<file path="config.mk">
export PLATFORM = asap7
export DESIGN_NAME = axil_intr_ctrl
export DESIGN_NICKNAME = d
export VERILOG_FILES = /design/src/rtl/axil_intr_ctrl.sv
export SDC_FILE = /design/constraint.sdc
export NUM_CORES = 1
export LEC_CHECK = 0
export BUFFER_PORTS_ARGS = -buffer_cell BUFx4_ASAP7_75t_R
export CORE_ASPECT_RATIO = 2
export CORE_MARGIN = 1
export CORE_UTILIZATION = 46
export CORNER = BC
export CTS_CLUSTER_DIAMETER = 50
export DETAILED_ROUTE_END_ITERATION = 16
export PLACE_DENSITY = 0.82
export SYNTH_ARGS = -nofsm -noshare
export SYNTH_HDL_FRONTEND = slang
export SYNTH_SLANG_ARGS = --single-unit
</file>
<file path="constraint.sdc">
# times in ps, capacitances in fF
create_clock -name S_AXI_ACLK -period 210 [get_ports S_AXI_ACLK]
set_clock_uncertainty 15 [all_clocks]
set_input_delay 31.5 -clock S_AXI_ACLK [delete_from_list [all_inputs] [get_ports S_AXI_ACLK]]
set_output_delay 31.5 -clock S_AXI_ACLK [all_outputs]
set_load 0.5 [all_outputs]
</file>
<file path="src/rtl/axil_intr_ctrl.sv">
// AXI4-Lite interrupt controller with synchronised edge/level sources and a combined irq.
// Define INTR_SOFT_TRIGGER_EN to build the ITR soft-trigger register at offset 0x14.
module axil_intr_ctrl #(
  parameter int NUM_IRQ            = 4,
  parameter int C_S_AXI_DATA_WIDTH = 32,
  parameter int C_S_AXI_ADDR_WIDTH = 5,
  parameter int IRQ_ACTIVE_STATE   = 1,
  parameter int SYNC_STAGES        = 2
) (
  input  logic                              S_AXI_ACLK,
  input  logic                              S_AXI_ARESETN,
  input  logic [C_S_AXI_ADDR_WIDTH-1:0]     S_AXI_AWADDR,
  input  logic [2:0]                        S_AXI_AWPROT,
  input  logic                              S_AXI_AWVALID,
  output logic                              S_AXI_AWREADY,
  input  logic [C_S_AXI_DATA_WIDTH-1:0]     S_AXI_WDATA,
  input  logic [C_S_AXI_DATA_WIDTH/8-1:0]   S_AXI_WSTRB,
  input  logic                              S_AXI_WVALID,
  output logic                              S_AXI_WREADY,
  output logic [1:0]                        S_AXI_BRESP,
  output logic                              S_AXI_BVALID,
  input  logic                              S_AXI_BREADY,
  input  logic [C_S_AXI_ADDR_WIDTH-1:0]     S_AXI_ARADDR,
  input  logic [2:0]                        S_AXI_ARPROT,
  input  logic                              S_AXI_ARVALID,
  output logic                              S_AXI_ARREADY,
  output logic [C_S_AXI_DATA_WIDTH-1:0]     S_AXI_RDATA,
  output logic [1:0]                        S_AXI_RRESP,
  output logic                              S_AXI_RVALID,
  input  logic                              S_AXI_RREADY,
  input  logic [NUM_IRQ-1:0]                intr_in,
  output logic                              irq
);

  localparam int   IW     = C_S_AXI_ADDR_WIDTH - 2;
  localparam logic IRQ_ON = 1'(IRQ_ACTIVE_STATE);

  typedef enum logic [2:0] {
    REG_GIE = 3'd0, REG_IER = 3'd1, REG_ISR = 3'd2, REG_IAR = 3'd3,
    REG_IPR = 3'd4, REG_ITR = 3'd5, REG_IMR = 3'd6
  } reg_e;

  function automatic logic hit(input logic [IW-1:0] idx, input reg_e r);
    return idx == IW'(r);
  endfunction

  logic                             wr_ready, b_valid, ar_ready, r_valid, irq_q;
  logic [31:0]                      r_data, rd_mux, wmask;
  logic                             gie;
  logic [NUM_IRQ-1:0]               ier, isr, imr, sync_prev;
  logic [SYNC_STAGES-1:0][NUM_IRQ-1:0] sync_ff;
  logic [NUM_IRQ-1:0]               sync_q, rise, trig, isr_set, isr_clr, isr_next;
  logic [NUM_IRQ-1:0]               wdata_n, wkeep;
  logic [IW-1:0]                    wsel, rsel;
  logic                             wr_en;

  wire unused = ^{S_AXI_AWPROT, S_AXI_ARPROT, S_AXI_AWADDR[1:0], S_AXI_ARADDR[1:0], S_AXI_WDATA};

  assign wr_en   = wr_ready & S_AXI_AWVALID & S_AXI_WVALID;
  assign wsel    = S_AXI_AWADDR[C_S_AXI_ADDR_WIDTH-1:2];
  assign rsel    = S_AXI_ARADDR[C_S_AXI_ADDR_WIDTH-1:2];
  assign sync_q  = sync_ff[SYNC_STAGES-1];
  assign wdata_n = S_AXI_WDATA[NUM_IRQ-1:0];
  assign wkeep   = wmask[NUM_IRQ-1:0];

  always_comb begin
    for (int b = 0; b < 4; b++) wmask[8*b +: 8] = {8{S_AXI_WSTRB[b]}};
  end

`ifdef INTR_SOFT_TRIGGER_EN
  assign trig = (wr_en && hit(wsel, REG_ITR)) ? (wdata_n & wkeep) : '0;
`else
  assign trig = '0;
`endif

  // A set event on the same edge as an acknowledge wins, so no interrupt is lost.
  always_comb begin
    rise     = sync_q & ~sync_prev;
    isr_set  = (imr & rise) | (~imr & sync_q) | trig;
    isr_clr  = (wr_en && hit(wsel, REG_IAR)) ? (wdata_n & wkeep) : '0;
    isr_next = (isr & ~isr_clr) | isr_set;
  end

  always_comb begin
    // NOTE: default every output of a combinational block first; a path that skips an assignment infers a latch.
    rd_mux = '0;
    case (rsel)
      IW'(REG_GIE): rd_mux[0]           = gie;
      IW'(REG_IER): rd_mux[NUM_IRQ-1:0] = ier;
      IW'(REG_ISR): rd_mux[NUM_IRQ-1:0] = isr;
      IW'(REG_IPR): rd_mux[NUM_IRQ-1:0] = isr & ier;
      IW'(REG_IMR): rd_mux[NUM_IRQ-1:0] = imr;
      default:      rd_mux              = '0;
    endcase
  end

  always_ff @(posedge S_AXI_ACLK or negedge S_AXI_ARESETN) begin
    if (!S_AXI_ARESETN) begin
      // NOTE: sequential state uses non-blocking assignments so every flop samples pre-edge values.
      wr_ready <= 1'b0;
      b_valid  <= 1'b0;
      ar_ready <= 1'b0;
      r_valid  <= 1'b0;
      r_data   <= '0;
    end else begin
      wr_ready <= S_AXI_AWVALID && S_AXI_WVALID && !b_valid && !wr_ready;
      if (wr_en)                       b_valid <= 1'b1;
      else if (b_valid && S_AXI_BREADY) b_valid <= 1'b0;

      ar_ready <= S_AXI_ARVALID && !r_valid && !ar_ready;
      if (ar_ready && S_AXI_ARVALID) begin
        r_valid <= 1'b1;
        r_data  <= rd_mux;
      end else if (r_valid && S_AXI_RREADY) begin
        r_valid <= 1'b0;
      end
    end
  end

  always_ff @(posedge S_AXI_ACLK or negedge S_AXI_ARESETN) begin
    if (!S_AXI_ARESETN) begin
      sync_ff   <= '0;
      sync_prev <= '0;
      gie       <= 1'b0;
      ier       <= '0;
      imr       <= '0;
      isr       <= '0;
      irq_q     <= ~IRQ_ON;
    end else begin
      sync_ff   <= {sync_ff[SYNC_STAGES-2:0], intr_in};
      sync_prev <= sync_q;
      if (wr_en && hit(wsel, REG_GIE) && S_AXI_WSTRB[0]) gie <= S_AXI_WDATA[0];
      if (wr_en && hit(wsel, REG_IER)) ier <= (ier & ~wkeep) | (wdata_n & wkeep);
      if (wr_en && hit(wsel, REG_IMR)) imr <= (imr & ~wkeep) | (wdata_n & wkeep);
      isr   <= isr_next;
      irq_q <= (gie && |(isr & ier)) ? IRQ_ON : ~IRQ_ON;
    end
  end

  assign S_AXI_AWREADY = wr_ready;
  assign S_AXI_WREADY  = wr_ready;
  assign S_AXI_BVALID  = b_valid;
  assign S_AXI_BRESP   = 2'b00;
  assign S_AXI_ARREADY = ar_ready;
  assign S_AXI_RVALID  = r_valid;
  assign S_AXI_RDATA   = r_data;
  assign S_AXI_RRESP   = 2'b00;
  assign irq           = irq_q;

endmodule

</file>
<file path="asap7_excerpts/config.mk">
# From asap7/config.mk (excerpt)
# A value set with ?= is a default, which the design's own settings replace.
export DONT_USE_CELLS          = *x1p*_ASAP7* *xp*_ASAP7*
export DONT_USE_CELLS          += SDF* ICG*
export PLACE_DENSITY ?= 0.60
export MIN_ROUTING_LAYER       ?= M2
export MIN_CLK_ROUTING_LAYER   ?= M4
export MAX_ROUTING_LAYER       ?= M7
</file>
<file path="asap7_excerpts/tech.lef">
# From asap7/lef/asap7_tech_1x_201209.lef (excerpt)
LAYER M1
  TYPE ROUTING ;
  DIRECTION VERTICAL ;
  PITCH 0.036 ;
  WIDTH 0.018 ;
END M1
LAYER M2
  TYPE ROUTING ;
  DIRECTION HORIZONTAL ;
  WIDTH 0.018 ;
  PITCH 0.045 0.036 ;
END M2
LAYER M3
  TYPE ROUTING ;
  DIRECTION VERTICAL ;
  PITCH 0.036 ;
  WIDTH 0.018 ;
END M3
LAYER M4
  TYPE ROUTING ;
  DIRECTION HORIZONTAL ;
  PITCH 0.048 ;
  WIDTH 0.024 ;
END M4
LAYER M5
  TYPE ROUTING ;
  DIRECTION VERTICAL ;
  PITCH 0.048 ;
  WIDTH 0.024 ;
END M5
LAYER M6
  TYPE ROUTING ;
  DIRECTION HORIZONTAL ;
  PITCH 0.064 ;
  WIDTH 0.032 ;
END M6
LAYER M7
  TYPE ROUTING ;
  DIRECTION VERTICAL ;
  PITCH 0.064 ;
  WIDTH 0.032 ;
  TYPE ROUTING ;
  DIRECTION VERTICAL ;
END M7
# From asap7/lef/asap7sc7p5t_28_R_1x_220121a.lef (excerpt)
SITE asap7sc7p5t
  CLASS CORE ;
  SIZE 0.054 BY 0.270 ;
END asap7sc7p5t
</file>
<file path="asap7_excerpts/setRC.tcl">
# From asap7/setRC.tcl (excerpt)
# kohm/um and fF/um, for estimates until the routed wires are extracted.
set_layer_rc -layer M2 -resistance 4.62311E-02 -capacitance 1.84542E-01
set_layer_rc -layer M3 -resistance 3.63251E-02 -capacitance 1.53955E-01
set_layer_rc -layer M4 -resistance 2.03083E-02 -capacitance 1.89434E-01
set_layer_rc -layer M5 -resistance 1.93005E-02 -capacitance 1.71593E-01
set_layer_rc -layer M6 -resistance 1.18619E-02 -capacitance 1.76146E-01
set_layer_rc -layer M7 -resistance 1.25311E-02 -capacitance 1.47030E-01
set_wire_rc -signal -resistance 3.23151E-02 -capacitance 1.73323E-01
set_wire_rc -clock -resistance 5.13971E-02 -capacitance 1.44549E-01
</file>
<file path="asap7_excerpts/cells.lib">
/* Parts of the Liberty data used for synthesis and timing (excerpt, values as in the source). It
   holds, for a selection of cell families, the type with the most total area after synthesis of the
   first run. Some cells of the worst setup path after layout of the first run are included. Some of
   that path's arcs have their delay table, in full. Further tables are examples, with their first
   few index points only. All files have the units and conditions of the first. Other cells,
   attributes and tables are omitted. */
/* asap7/lib/NLDM/asap7sc7p5t_INVBUF_RVT_FF_nldm_220122.lib.gz */
library (asap7sc7p5t_INVBUF_RVT_FF_nldm_211120) {
  delay_model : table_lookup;
  capacitive_load_unit (1,ff);
  leakage_power_unit : "1pW";
  time_unit : "1ps";
  voltage_unit : "1V";
  nom_temperature : 0;
  nom_voltage : 0.77;
  operating_conditions (PVT_0P77V_0C) {
    process : 1;
    temperature : 0;
    voltage : 0.77;
  }
  lu_table_template (delay_template_7x7_x1) {
    variable_1 : input_net_transition;
    variable_2 : total_output_net_capacitance;
  }
  power_lut_template (power_template_7x7_x1) {
    variable_1 : input_transition_time;
    variable_2 : total_output_net_capacitance;
  }
  cell (BUFx2_ASAP7_75t_R) {
    area : 0.0729;
    leakage_power () {
      value : 86.9786;
    }
    pin (Y) {
      direction : output;
      function : "A";
      internal_power () {
        related_pin : "A";
        rise_power (power_template_7x7_x1) {
          index_1 ("5, 10");
          index_2 ("1.44, 2.88");
          values ( \
            "0.225307, 0.235589", \
            "0.218563, 0.227516" \
          );
        }
      }
    }
    pin (A) {
      direction : input;
      capacitance : 0.577042;
    }
  }
  cell (BUFx4_ASAP7_75t_R) {
    area : 0.10206;
    pin (Y) {
      direction : output;
      function : "A";
      timing () {
        related_pin : "A";
        timing_sense : positive_unate;
        timing_type : combinational;
        cell_rise (delay_template_7x7_x1) {
          index_1 ("5, 10, 20, 40, 80, 160, 320");
          index_2 ("2.88, 5.76, 11.52, 23.04, 46.08, 92.16, 184.32");
          values ( \
            "17.9418, 20.6091, 25.1072, 33.219, 48.7811, 79.6383, 141.174", \
            "19.4929, 22.2241, 26.7628, 34.855, 50.4022, 81.2992, 142.764", \
            "22.6094, 25.2545, 29.7397, 37.8495, 53.421, 84.278, 145.832", \
            "27.7883, 30.476, 35.002, 43.107, 58.6292, 89.4103, 150.934", \
            "34.7753, 37.6131, 42.2646, 50.5174, 65.9695, 96.7845, 158.318", \
            "43.6238, 46.7362, 51.6279, 59.911, 75.4447, 106.239, 167.872", \
            "54.4614, 57.9455, 63.2893, 71.9323, 87.4687, 118.128, 179.494" \
          );
        }
      }
    }
    pin (A) {
      direction : input;
      capacitance : 0.581966;
    }
  }
  cell (INVx1_ASAP7_75t_R) {
    area : 0.04374;
    leakage_power () {
      value : 32.6162;
    }
    pin (Y) {
      direction : output;
      function : "!A";
      timing () {
        related_pin : "A";
        timing_sense : negative_unate;
        timing_type : combinational;
        cell_rise (delay_template_7x7_x1) {
          index_1 ("5, 10, 20, 40, 80, 160, 320");
          index_2 ("0.72, 1.44, 2.88, 5.76, 11.52, 23.04, 46.08");
          values ( \
            "5.14806, 7.10554, 10.9386, 18.4988, 33.611, 63.8098, 124.057", \
            "6.61307, 8.77241, 12.5882, 20.1878, 35.2695, 65.3812, 125.717", \
            "8.68634, 11.5546, 16.0743, 23.6779, 38.7117, 68.7532, 129.057", \
            "11.5826, 15.3862, 21.4407, 30.6086, 45.8807, 76.0423, 136.01", \
            "15.5679, 20.7902, 28.861, 41.2033, 59.6935, 89.9615, 149.886", \
            "21.3729, 28.3053, 39.0587, 55.8996, 80.5968, 117.616, 178.899", \
            "30.1036, 39.2435, 53.6985, 75.924, 109.691, 159.007, 233.942" \
          );
        }
      }
    }
    pin (A) {
      direction : input;
      capacitance : 0.683716;
    }
  }
}
/* asap7/lib/NLDM/asap7sc7p5t_OA_RVT_FF_nldm_211120.lib.gz */
library (asap7sc7p5t_OA_RVT_FF_nldm_211120) {
  cell (OA21x2_ASAP7_75t_R) {
    area : 0.10206;
    leakage_power () {
      value : 118.393;
    }
    pin (Y) {
      direction : output;
      function : "(A1 * B) + (A2 * B)";
    }
    pin (A1) {
      direction : input;
      capacitance : 0.618357;
    }
    pin (A2) {
      direction : input;
      capacitance : 0.64849;
    }
    pin (B) {
      direction : input;
      capacitance : 0.636321;
    }
  }
}
/* asap7/lib/NLDM/asap7sc7p5t_SEQ_RVT_FF_nldm_220123.lib */
library (asap7sc7p5t_SEQ_RVT_FF_nldm_220123) {
  lu_table_template (delay_template_7x7) {
    variable_1 : input_net_transition;
    variable_2 : total_output_net_capacitance;
  }
  power_lut_template (passive_power_template_7x1) {
    variable_1 : input_transition_time;
  }
  cell (DFFASRHQNx1_ASAP7_75t_R) {
    area : 0.37908;
    leakage_power () {
      value : 190.671;
    }
    pin (QN) {
      direction : output;
      function : "IQN";
      timing () {
        related_pin : "CLK";
        timing_sense : non_unate;
        timing_type : rising_edge;
        cell_fall (delay_template_7x7) {
          index_1 ("5, 10, 20, 40, 80, 160, 320");
          index_2 ("0.72, 1.44, 2.88, 5.76, 11.52, 23.04, 46.08");
          values ( \
            "36.5224, 40.4407, 46.7566, 56.3899, 71.9257, 99.6584, 153.253", \
            "38.0546, 41.9779, 48.2945, 57.9249, 73.4601, 101.169, 154.744", \
            "40.8568, 44.7739, 51.0991, 60.73, 76.2625, 103.966, 157.508", \
            "45.0069, 48.9207, 55.2367, 64.8754, 80.4174, 108.155, 161.747", \
            "50.5199, 54.4289, 60.7485, 70.3828, 85.9414, 113.695, 167.257", \
            "57.7569, 61.6462, 67.9493, 77.5765, 93.1119, 120.851, 174.49", \
            "66.8251, 70.6945, 76.9778, 86.5942, 102.135, 129.85, 183.41" \
          );
        }
      }
    }
    pin (CLK) {
      direction : input;
      capacitance : 0.503152;
      internal_power () {
        when : "(!D * !RESETN * !SETN * !QN)";
        rise_power (passive_power_template_7x1) {
          index_1 ("5, 10, 20");
          values ( \
            "0.3345, 0.32966, 0.324972" \
          );
        }
      }
    }
    pin (D) {
      direction : input;
      capacitance : 0.623429;
    }
    pin (RESETN) {
      direction : input;
      capacitance : 0.802909;
    }
    pin (SETN) {
      direction : input;
      capacitance : 1.16446;
    }
    ff (IQN,IQNN) {
      clear : "!SETN";
      clocked_on : "CLK";
      next_state : "!D";
      preset : "!RESETN";
    }
  }
}
</file>
# ---- Cells and area after synthesis of the first run, for the excerpt's cell types
# cell count total_area_um2
set synth_cells_by_type {}
lappend synth_cells_by_type {DFFASRHQNx1 34 12.889}
lappend synth_cells_by_type {BUFx2 33 2.406}
lappend synth_cells_by_type {INVx1 31 1.356}
lappend synth_cells_by_type {OA21x2 13 1.327}
lappend synth_cells_by_type {{types not in the excerpt (21)} 67 6.721}
lappend synth_cells_by_type {total 178 24.699}

# ---- Slew, load and delay along the final worst setup path of the first run
# Extracted parasitics: loads include the wires, and delays are computed at the effective capacitance, not at the whole load.
dict set report layout_launch {
  path_kind {register -> output}
  launch_clock_arrival_ps 38.1
}
# cell pins edges wire_delay_in_ps input_slew_ps load_fF cell_delay_ps
set layout_path_arcs {}
lappend layout_path_arcs {DFFASRHQNx1 CLK->QN rise->fall 0.0 24.4 4.37 56.7}
lappend layout_path_arcs {INVx1 A->Y fall->rise 0.6 36.1 2.78 19.9}
lappend layout_path_arcs {BUFx4 A->Y rise->rise 0.2 25.2 0.69 21.9}
dict set report layout_capture {
  arrival_ps 137.5
  t_required_ps 163.5
  slack_ps 26.0
}

==> results by group, run 1 <==
Synth
  – Synthesized-area fraction occupied by adder cells: 0
  – Post-Syn Instances: 178
  – Syn Area/Cell: 0.139 um^2
  – Post-synthesis compound-gate area fraction: 0.169
  – Xor and xnor area share after synthesis: 0
  – Post-synthesis sequential area ratio: 0.522
  – Largest family of logic cells by synthesized area: compound AO/OA/AOI/OAI gates
  – Synth cell types: 25
  – Synth Cell Area: 24.7 um^2
  – Yosys top cell area share: 0.522
  – Synth area leaders: DFFASRHQNx1 (52%), BUFx2 (9.7%), INVx1 (5.5%)
  – Simple logic cell fraction of the synthesized area: 0.143
  – Area leader, netlist: DFFASRHQNx1
  – Warnings from Yosys: 1
  – Post-synthesis register bit count: 34

Finish
  – Final #Nets: 329
  – Filler cell count: 299
  – Share of post-route cells with drive strength above 1: 0.322
  – Final Cell Area: 32.6 um^2
  – Area delta synth->final: 32.1%
  – ANT cells: 0
  – Register area: 12.9 um^2
  – Area of the multi-input gates: 7.73 um^2

Detailed routing
  – DR iter-0 viols: 24
  – Wire length per cell: 1.28 um
  – DR pass1 iterations: 2
  – Routed Antenna Nets: 0
  – # DRC: 0
  – Average via count per standard cell: 4.98
  – Vias: 1709
  – Post-Route WL: 438 um

Global route
  – GRT M2 Usage: 0.111
  – M4 Use GR: 0.0310
  – M3 GRT Util: 0.134
  – Grt peak-use layer: M3
  – Largest net degree at the start of global routing: 20
  – Vias in the first global route: 1699
  – GRT Util Overall: 0.0637
  – First-pass GRT wire length: 720 um
  – Congestion Overflow GR: 0

Timing
  – Relative slew slack: 0.840
  – Minimum clock period: 184 ps
  – Setup ws final: 26.0 ps
  – Setup_tns: 0 ps
  – Unrepaired setup endpoints after global routing: no
  – Worst Tran Pin Value: 51.1 ps
  – Hold Vio Cnt, Final: 0
  – FMAX: 5440 MHz
  – Final Setup Violations: 0
  – Fin. max-slew vios: 0
  – Fin crit share: 0.876

Setup path
  – Worst Setup Path Type: flop to output pin
  – Cells along the critical path: INVx1 > BUFx4
  – Critical path data arrival time: 137 ps
  – Delay-heaviest family, CP: flip-flops
  – R2R Setup Slk: 39 ps
  – CP Capture Type: output pin
  – Crit path max fanout: 5
  – CP required: 164 ps
  – Reg2Reg Capture Point: imr[1]
  – Slowest-stage cell, CP: DFFASRHQNx1
  – CP Depth: 2
  – Buffers plus inverters on the worst setup path: 2
  – Critical Path Source: S_AXI_AWREADY
  – Reg-to-Reg Start: S_AXI_AWREADY
  – Critical path's largest stage delay: 57 ps
  – Setup crit start kind: flop
  – Worst reg2reg path depth: 4

Status
  – Status: completed

Placed design
  – RePlAce Congestion: 0.516
  – Detail Placement HPWL: 344 um
  – Buffers on Ports: 31
  – Post-place setup slack: 30.2 ps
  – Cell Area, Placed: 30.2 um^2

Clocking
  – CTS Hold Buffers Added: 21
  – CTS buffer count: 5
  – Clk sinks: 34
  – CTS Root Cell: BUFx2
  – CTS clk-pin slew, worst paths: 24 ps
  – Worst-Skew Late Latency: 38 ps
  – Resized Gates After CTS: 0
  – CTS Buffer Depth: 2
  – Htree depth: 2
  – Post-CTS Setup Inserts: 0
  – TritonCTS clock tree: built

Worst hold path
  – Hold crit path type: input pin to asynchronous set/reset pin

Floorplanning
  – Die width: 7.18 um
  – Row count: 38
  – Die area: 88.8 um^2
  – IO Count: 105
  – Die H: 12.4 um
  – Initial Utilization: 0.469
  – Core ar.: 52.6 um^2

Job
  – Max-cap violations: 0

Pwr
  – Power Dens Cells: 16000 nW/um^2
  – Max VDD drop: 9610 uV
  – Leak: 14.9 nW
  – Total Power: 0.000523 W
synthesized netlist by cell type, drive strengths merged:
master / count
OR3: 1
OA22: 2
AO21: 9
AOI22: 4
OR5: 4
AND3: 6
AND2: 5
DFFASRHQN: 34
OA21: 13
OAI21: 5
OA211: 3
AND4: 3
TIEHI: 1
OR4: 1
TIELO: 1
BUF: 35
OAI22: 1
INV: 31
NAND2: 15
AOI21: 1
AND5: 1
OR2: 2
worst register-to-register path, stage delays in order (launching register included):
cell and delay (ps):
DFFASRHQNx1 57, INVx1 21, AND4x2 34, AND3x1 20
AO21x1 12
routing by layer:
layer / vias up / wire (um)
M4: 42 / 37
M1: 653 / -
M5: 0 / 34
M7: - / 0
M3: 103 / 234
M6: 0 / 0
M2: 911 / 132
worst max-delay path by stage:
stage | end | slack [ps]
after detailed placement | ier[1] | 30
final | S_AXI_WREADY | 26
after global placement | ier[2] | 31
after global routing | S_AXI_WREADY | 19
after CTS | S_AXI_WREADY | 26
after floorplan | imr[0] | 53
through the flow:
step | hold WS (ps) | std cells | utilization
3_3_place_gp | 15.9 | 314 | 0.575
5_1_grt | 1.52 | 343 | 0.620
2_1_floorplan | -0.403 | 242 | -
4_1_cts | 3.14 | 343 | 0.620
3_5_place_dp | 16.4 | 314 | 0.575
6_report | 3.94 | 343 | 0.620
sequential cells by signal (all words and copies together) (netlist names):
register	cells
S_AXI_ARREADY	1
sync_ff	4
irq	1
sync_q	4
S_AXI_RDATA	4
S_AXI_AWREADY	1
sync_prev	4
imr	4
gie	1
isr	4
S_AXI_BVALID	1
S_AXI_RVALID	1
ier	4
cell families after synthesis:
family          after synthesis
other cells                   2
buf+inv                      66
compound gates               38
flops                        34
simple gates                 38
layout make-up:
cell class,instances,area share
well taps,76,0.0679
clock buffers,7,0.0237
inverters,31,0.0416
clock inverters,1,0.00268
tie cells,66,0.0885
multi-input cells,76,0.237
flip-flops and latches,34,0.395
repair buffers,52,0.144
where the power goes:
part,total [W],internal (W),switching [W],leakage (nW)
combinational,0.000112,0.0000634,0.0000482,10.1
clock,0.000172,0.0000884,0.0000838,0.663
sequential,0.000239,0.000221,0.0000174,4.06
layout by cell type, fill, tap and decap left out, types with 2 or more instances in the layout:
cell	n
AND2x2	5
AND3x1	6
AND4x1	2
AO21x1	9
AOI22x1	4
BUFx2	26
BUFx4	31
DFFASRHQNx1	34
INVx1	31
NAND2x1	15
OA211x2	3
OA21x2	13
OA22x2	2
OAI21x1	5
OR2x2	2
OR5x1	4
TIEHIx1	34
TIELOx1	32
Power figures use the tool's default switching activity.
==> run 2: changes to the inputs <==
--- a/config.mk
+++ b/config.mk
@@ -6,13 +6,15 @@
 export NUM_CORES = 1
 export LEC_CHECK = 0
 export BUFFER_PORTS_ARGS = -buffer_cell BUFx4_ASAP7_75t_R
+export CELL_PAD_IN_SITES_DETAIL_PLACEMENT = 2
+export CELL_PAD_IN_SITES_GLOBAL_PLACEMENT = 2
 export CORE_ASPECT_RATIO = 2
 export CORE_MARGIN = 1
-export CORE_UTILIZATION = 46
+export CORE_UTILIZATION = 27
 export CORNER = BC
 export CTS_CLUSTER_DIAMETER = 50
 export DETAILED_ROUTE_END_ITERATION = 16
-export PLACE_DENSITY = 0.82
+export PLACE_DENSITY = 0.81
 export SYNTH_ARGS = -nofsm -noshare
 export SYNTH_HDL_FRONTEND = slang
 export SYNTH_SLANG_ARGS = --single-unit
==> results by group, run 2 (same netlist as run 1, synthesis figures left out) <==
Status
  – Status: completed

Detailed routing
  – DR pass1 iterations: 2
  – # DRC: 0
  – Wire length per cell: 1.44 um
  – DR iter-0 viols: 18
  – Post-Route WL: 524 um
  – Routed Antenna Nets: 0
  – Vias: 1681
  – Average via count per standard cell: 4.62

Floorplanning
  – IO Count: 105
  – Die H: 15.5 um
  – Die width: 8.76 um
  – Row count: 49
  – Initial Utilization: 0.279
  – Die area: 136 um^2
  – Core ar.: 88.6 um^2

Setup path
  – Worst Setup Path Type: flop to output pin
  – CP required: 164 ps
  – Reg-to-Reg Start: S_AXI_AWREADY
  – Buffers plus inverters on the worst setup path: 2
  – Cells along the critical path: INVx1 > BUFx4
  – Worst reg2reg path depth: 3
  – Critical path's largest stage delay: 55 ps
  – Delay-heaviest family, CP: flip-flops
  – Slowest-stage cell, CP: DFFASRHQNx1
  – Critical path data arrival time: 138 ps
  – Crit path max fanout: 5
  – CP Capture Type: output pin
  – R2R Setup Slk: 37 ps
  – Setup crit start kind: flop
  – Reg2Reg Capture Point: ier[1]

Global route
  – Congestion Overflow GR: 0
  – First-pass GRT wire length: 853 um
  – GRT Util Overall: 0.0505
  – Vias in the first global route: 1857
  – Largest net degree at the start of global routing: 22

Job
  – Max-cap violations: 0

Clocking
  – CTS clk-pin slew, worst paths: 14 ps
  – Htree depth: 2
  – TritonCTS clock tree: built
  – CTS Buffer Depth: 2
  – CTS Root Cell: BUFx4
  – CTS buffer count: 5
  – Clk sinks: 34
  – Worst-Skew Late Latency: 40 ps

Timing
  – Minimum clock period: 184 ps
  – Worst Tran Pin Value: 56.2 ps
  – Hold Vio Cnt, Final: 0
  – FMAX: 5430 MHz
  – Relative slew slack: 0.824
  – Final Setup Violations: 0
  – Setup_tns: 0 ps
  – Fin. max-slew vios: 0
  – Unrepaired setup endpoints after global routing: no
  – Fin crit share: 0.877

Finish
  – Final Cell Area: 33.1 um^2
  – Most frequent cells in the layout: BUFx4 (36), DFFASRHQNx1 (34), TIEHIx1 (34)
  – Final #Nets: 329
  – Area delta synth->final: 33.9%
  – ANT cells: 0
  – Share of post-route cells with drive strength above 1: 0.320
  – Most common cell after layout, fill and taps aside: BUFx4
  – Filler cell count: 577
  – Final Non-Filler Cells: 364

Placed design
  – Inst Count DP: 336
  – Buffers on Ports: 31
  – Detail Placement HPWL: 414 um
  – RePlAce Congestion: 0.496
  – Cell Area, Placed: 30.9 um^2

Pwr
  – Max VDD drop: 2540 uV
  – Power Dens Cells: 15000 nW/um^2
  – Total Power: 0.000497 W
  – Leak: 14.7 nW

Worst hold path
  – Hold endpoint: sync_ff[1]
  – Worst Min Path Start: intr_in[1]
  – Worst Hold Depth: 3
  – Hold crit path type: input pin to flop
==> run 2: final cells by class <==
cell class	count	area, um^2	area share
Sequential cell	34	12.9	0.390
Multi-Input combinational cell	76	7.73	0.234
Timing Repair Buffer	52	4.69	0.142
Tie cell	66	2.89	0.0873
Tap cell	98	2.86	0.0864
Inverter	31	1.36	0.0410
Clock buffer	7	0.656	0.0198
==> run 2: worst max path at each step <==
stage / to / slack [ps] / start / cells after the start
floorplan: imr[0] / 53 / S_AXI_AWREADY / 4
global placement: ier[3] / 28 / S_AXI_AWADDR[4] / 5
detailed placement: ier[1] / 26 / S_AXI_AWADDR[4] / 5
CTS: S_AXI_AWREADY / 26 / S_AXI_AWREADY / 2
global route: S_AXI_AWREADY / 20 / S_AXI_AWREADY / 2
finish: S_AXI_WREADY / 26 / S_AXI_AWREADY / 2
==> run 2: repair_timing <==
item / 4_1_cts / 5_1_grt
setup buffers: 0 / 0
hold buffers: 21 / 0
endpoints found under the hold margin: 50 / 0
resized for setup: 0 / 0
==> run 2: worst register-to-register path, delay by kind of cell, from the launching register on <==
kind	cells	stage delay (ps)
DFF	1	55
AOI/OAI and AO/OA	1	17
and+or+nand+nor	2	73
==> run 2: power breakdown <==
group	internal [W]	switching (W)	total, W
clock network	0.0000692	0.0000760	0.000145
logic	0.0000634	0.0000488	0.000112
registers	0.000223	0.0000174	0.000240
==> run 2: metal layers <==
| metal | global-route usage | routed length, um |
|---|---|---|
| M3 | 0.119 | 299 |
| M7 | 0 | 0 |
| M2 | 0.0705 | 146 |
| M6 | 0 | 0 |
| M5 | 0.0273 | 31 |
| M4 | 0.0276 | 46 |
==> run 2: per-stage QoR <==
stage | setup WS [ps] | hold WS (ps) | utilization
3_3_place_gp | 27.6 | 15.9 | 0.349
5_1_grt | 19.8 | 1.48 | 0.373
2_1_floorplan | 53.0 | -0.403 | -
3_5_place_dp | 26.1 | 16.3 | 0.349
4_1_cts | 26.1 | 1.96 | 0.373
6_report | 25.9 | 3.42 | 0.373
==> run 3: changes to the inputs <==
--- a/config.mk
+++ b/config.mk
@@ -8,13 +8,14 @@
 export BUFFER_PORTS_ARGS = -buffer_cell BUFx4_ASAP7_75t_R
 export CELL_PAD_IN_SITES_DETAIL_PLACEMENT = 2
 export CELL_PAD_IN_SITES_GLOBAL_PLACEMENT = 2
-export CORE_ASPECT_RATIO = 2
+export CORE_ASPECT_RATIO = 1.1
 export CORE_MARGIN = 1
-export CORE_UTILIZATION = 27
+export CORE_UTILIZATION = 28
 export CORNER = BC
+export CTS_BUF_LIST = BUFx8_ASAP7_75t_R
 export CTS_CLUSTER_DIAMETER = 50
 export DETAILED_ROUTE_END_ITERATION = 16
-export PLACE_DENSITY = 0.81
+export PLACE_DENSITY = 0.84
 export SYNTH_ARGS = -nofsm -noshare
 export SYNTH_HDL_FRONTEND = slang
 export SYNTH_SLANG_ARGS = --single-unit
==> results by group, run 3 (same netlist as run 1, synthesis figures left out) <==
Status
  – Status: completed

Clocking
  – Htree depth: 2
  – Worst-Skew Late Latency: 36 ps
  – Clk sinks: 34
  – Resized Gates After CTS: 0
  – CTS buffer count: 5
  – CTS Root Cell: BUFx8
  – CTS Buffer Depth: 2
  – Post-CTS Setup Inserts: 0
  – TritonCTS clock tree: built
  – CTS clk-pin slew, worst paths: 10 ps
  – CTS Hold Buffers Added: 12

Setup path
  – Buffers plus inverters on the worst setup path: 2
  – Setup crit start kind: flop
  – Delay-heaviest family, CP: flip-flops
  – Critical path data arrival time: 130 ps
  – Critical Path Source: S_AXI_AWREADY
  – CP Capture Type: output pin
  – Critical path's largest stage delay: 53 ps
  – Cells along the critical path: INVx1 > BUFx4
  – Worst Setup Path Type: flop to output pin
  – Reg-to-Reg Start: S_AXI_AWREADY
  – Slowest-stage cell, CP: DFFASRHQNx1
  – Crit path max fanout: 5
  – CP required: 164 ps

Timing
  – Relative slew slack: 0.794
  – Hold Vio Cnt, Final: 0
  – Minimum clock period: 176 ps
  – Setup_tns: 0 ps
  – FMAX: 5670 MHz
  – Final Setup Violations: 0
  – Fin. max-slew vios: 0
  – Worst Tran Pin Value: 65.9 ps
  – Unrepaired setup endpoints after global routing: no
  – Fin crit share: 0.840
  – Hold_ws: 2.16 ps

Detailed routing
  – Post-route M2 wirelength: 162 um
  – Vias: 1634
  – DR pass1 iterations: 3
  – Wire length per cell: 1.46 um
  – DR iter-0 viols: 39
  – # DRC: 0
  – M4 wire len: 40 um
  – Routed wl M3: 242 um
  – Routed Antenna Nets: 0
  – Average via count per standard cell: 4.98
  – Post-Route WL: 479 um

Floorplanning
  – Row count: 36
  – Initial Utilization: 0.285
  – Die width: 11.0 um
  – Core ar.: 86.6 um^2
  – IO Count: 105
  – Die H: 11.8 um
  – Die area: 130 um^2

Finish
  – ANT cells: 0
  – Most frequent cells in the layout: DFFASRHQNx1 (34), TIEHIx1 (34), TIELOx1 (32)
  – Area delta synth->final: 29.7%
  – Share of post-route cells with drive strength above 1: 0.293
  – Final #Nets: 320

Worst hold path
  – Hold crit path type: input pin to flop
  – Worst Min Path Start: S_AXI_BREADY

Global route
  – GRT Util Overall: 0.0472
  – Largest net degree at the start of global routing: 35
  – First-pass GRT wire length: 770 um
  – Congestion Overflow GR: 0
  – Vias in the first global route: 1727

Placed design
  – RePlAce Congestion: 0.536
  – Detail Placement HPWL: 378 um
  – Buffers on Ports: 31

Pwr
  – Max VDD drop: 4090 uV
  – Leak: 14.7 nW
  – Power Dens Cells: 17400 nW/um^2

Job
  – Max-cap violations: 0
-- run 3: final cells by class --
cell class,count,area (um^2)
inverters,31,1.36
clock buffers,6,1.05
flip-flops and latches,34,12.9
multi-input cells,76,7.73
fillers,535,54.6
tie cells,66,2.89
repair buffers,43,4.04
well taps,72,2.10
-- run 3: tightest hold or removal path: stages --
cell and delay [ps]:
BUFx2 10, BUFx4 16, OAI22x1 6
-- run 3: routing by layer --
metal / global-route usage / share of wire
M7: 0 / 0
M6: 0 / 0
M5: 0.0252 / 0.071
M4: 0.0258 / 0.084
M3: 0.101 / 0.51
M2: 0.0804 / 0.34
-- run 3: where the power goes --
group	switching, W	total, W	internal [W]
registers	0.0000172	0.000241	0.000224
logic	0.0000470	0.000108	0.0000606
clock network	0.0000811	0.000210	0.000129
total	0.000145	0.000559	0.000413
-- run 3: worst paths after layout --
| kind | slack (ps) | cells past startpoint | to |
|---|---|---|---|
| max | 34 | 2 | S_AXI_AWREADY |
| min | 2 | 3 | S_AXI_BVALID |
| max reg2reg | 41 | 3 | ier[1] |
| min reg2reg | 17 | 1 | sync_q[0] |
| max in group asynchronous | 160 | 2 | sync_ff[0] |
| min in group asynchronous | 3 | 2 | S_AXI_RDATA[2] |
-- run 3: through the flow --
stage | power [W] | utilization | setup WS (ps) | cell area, um^2 | cells
after floorplan | 0.000311 | - | 53.0 | 27.5 | 242
after global placement | 0.000346 | 0.348 | 27.6 | 30.1 | 310
after detailed placement | 0.000348 | 0.348 | 26.4 | 30.1 | 310
after CTS | 0.000562 | 0.370 | 31.9 | 32.0 | 328
after global routing | 0.000578 | 0.370 | 29.3 | 32.0 | 328
final | 0.000559 | 0.370 | 33.7 | 32.0 | 328
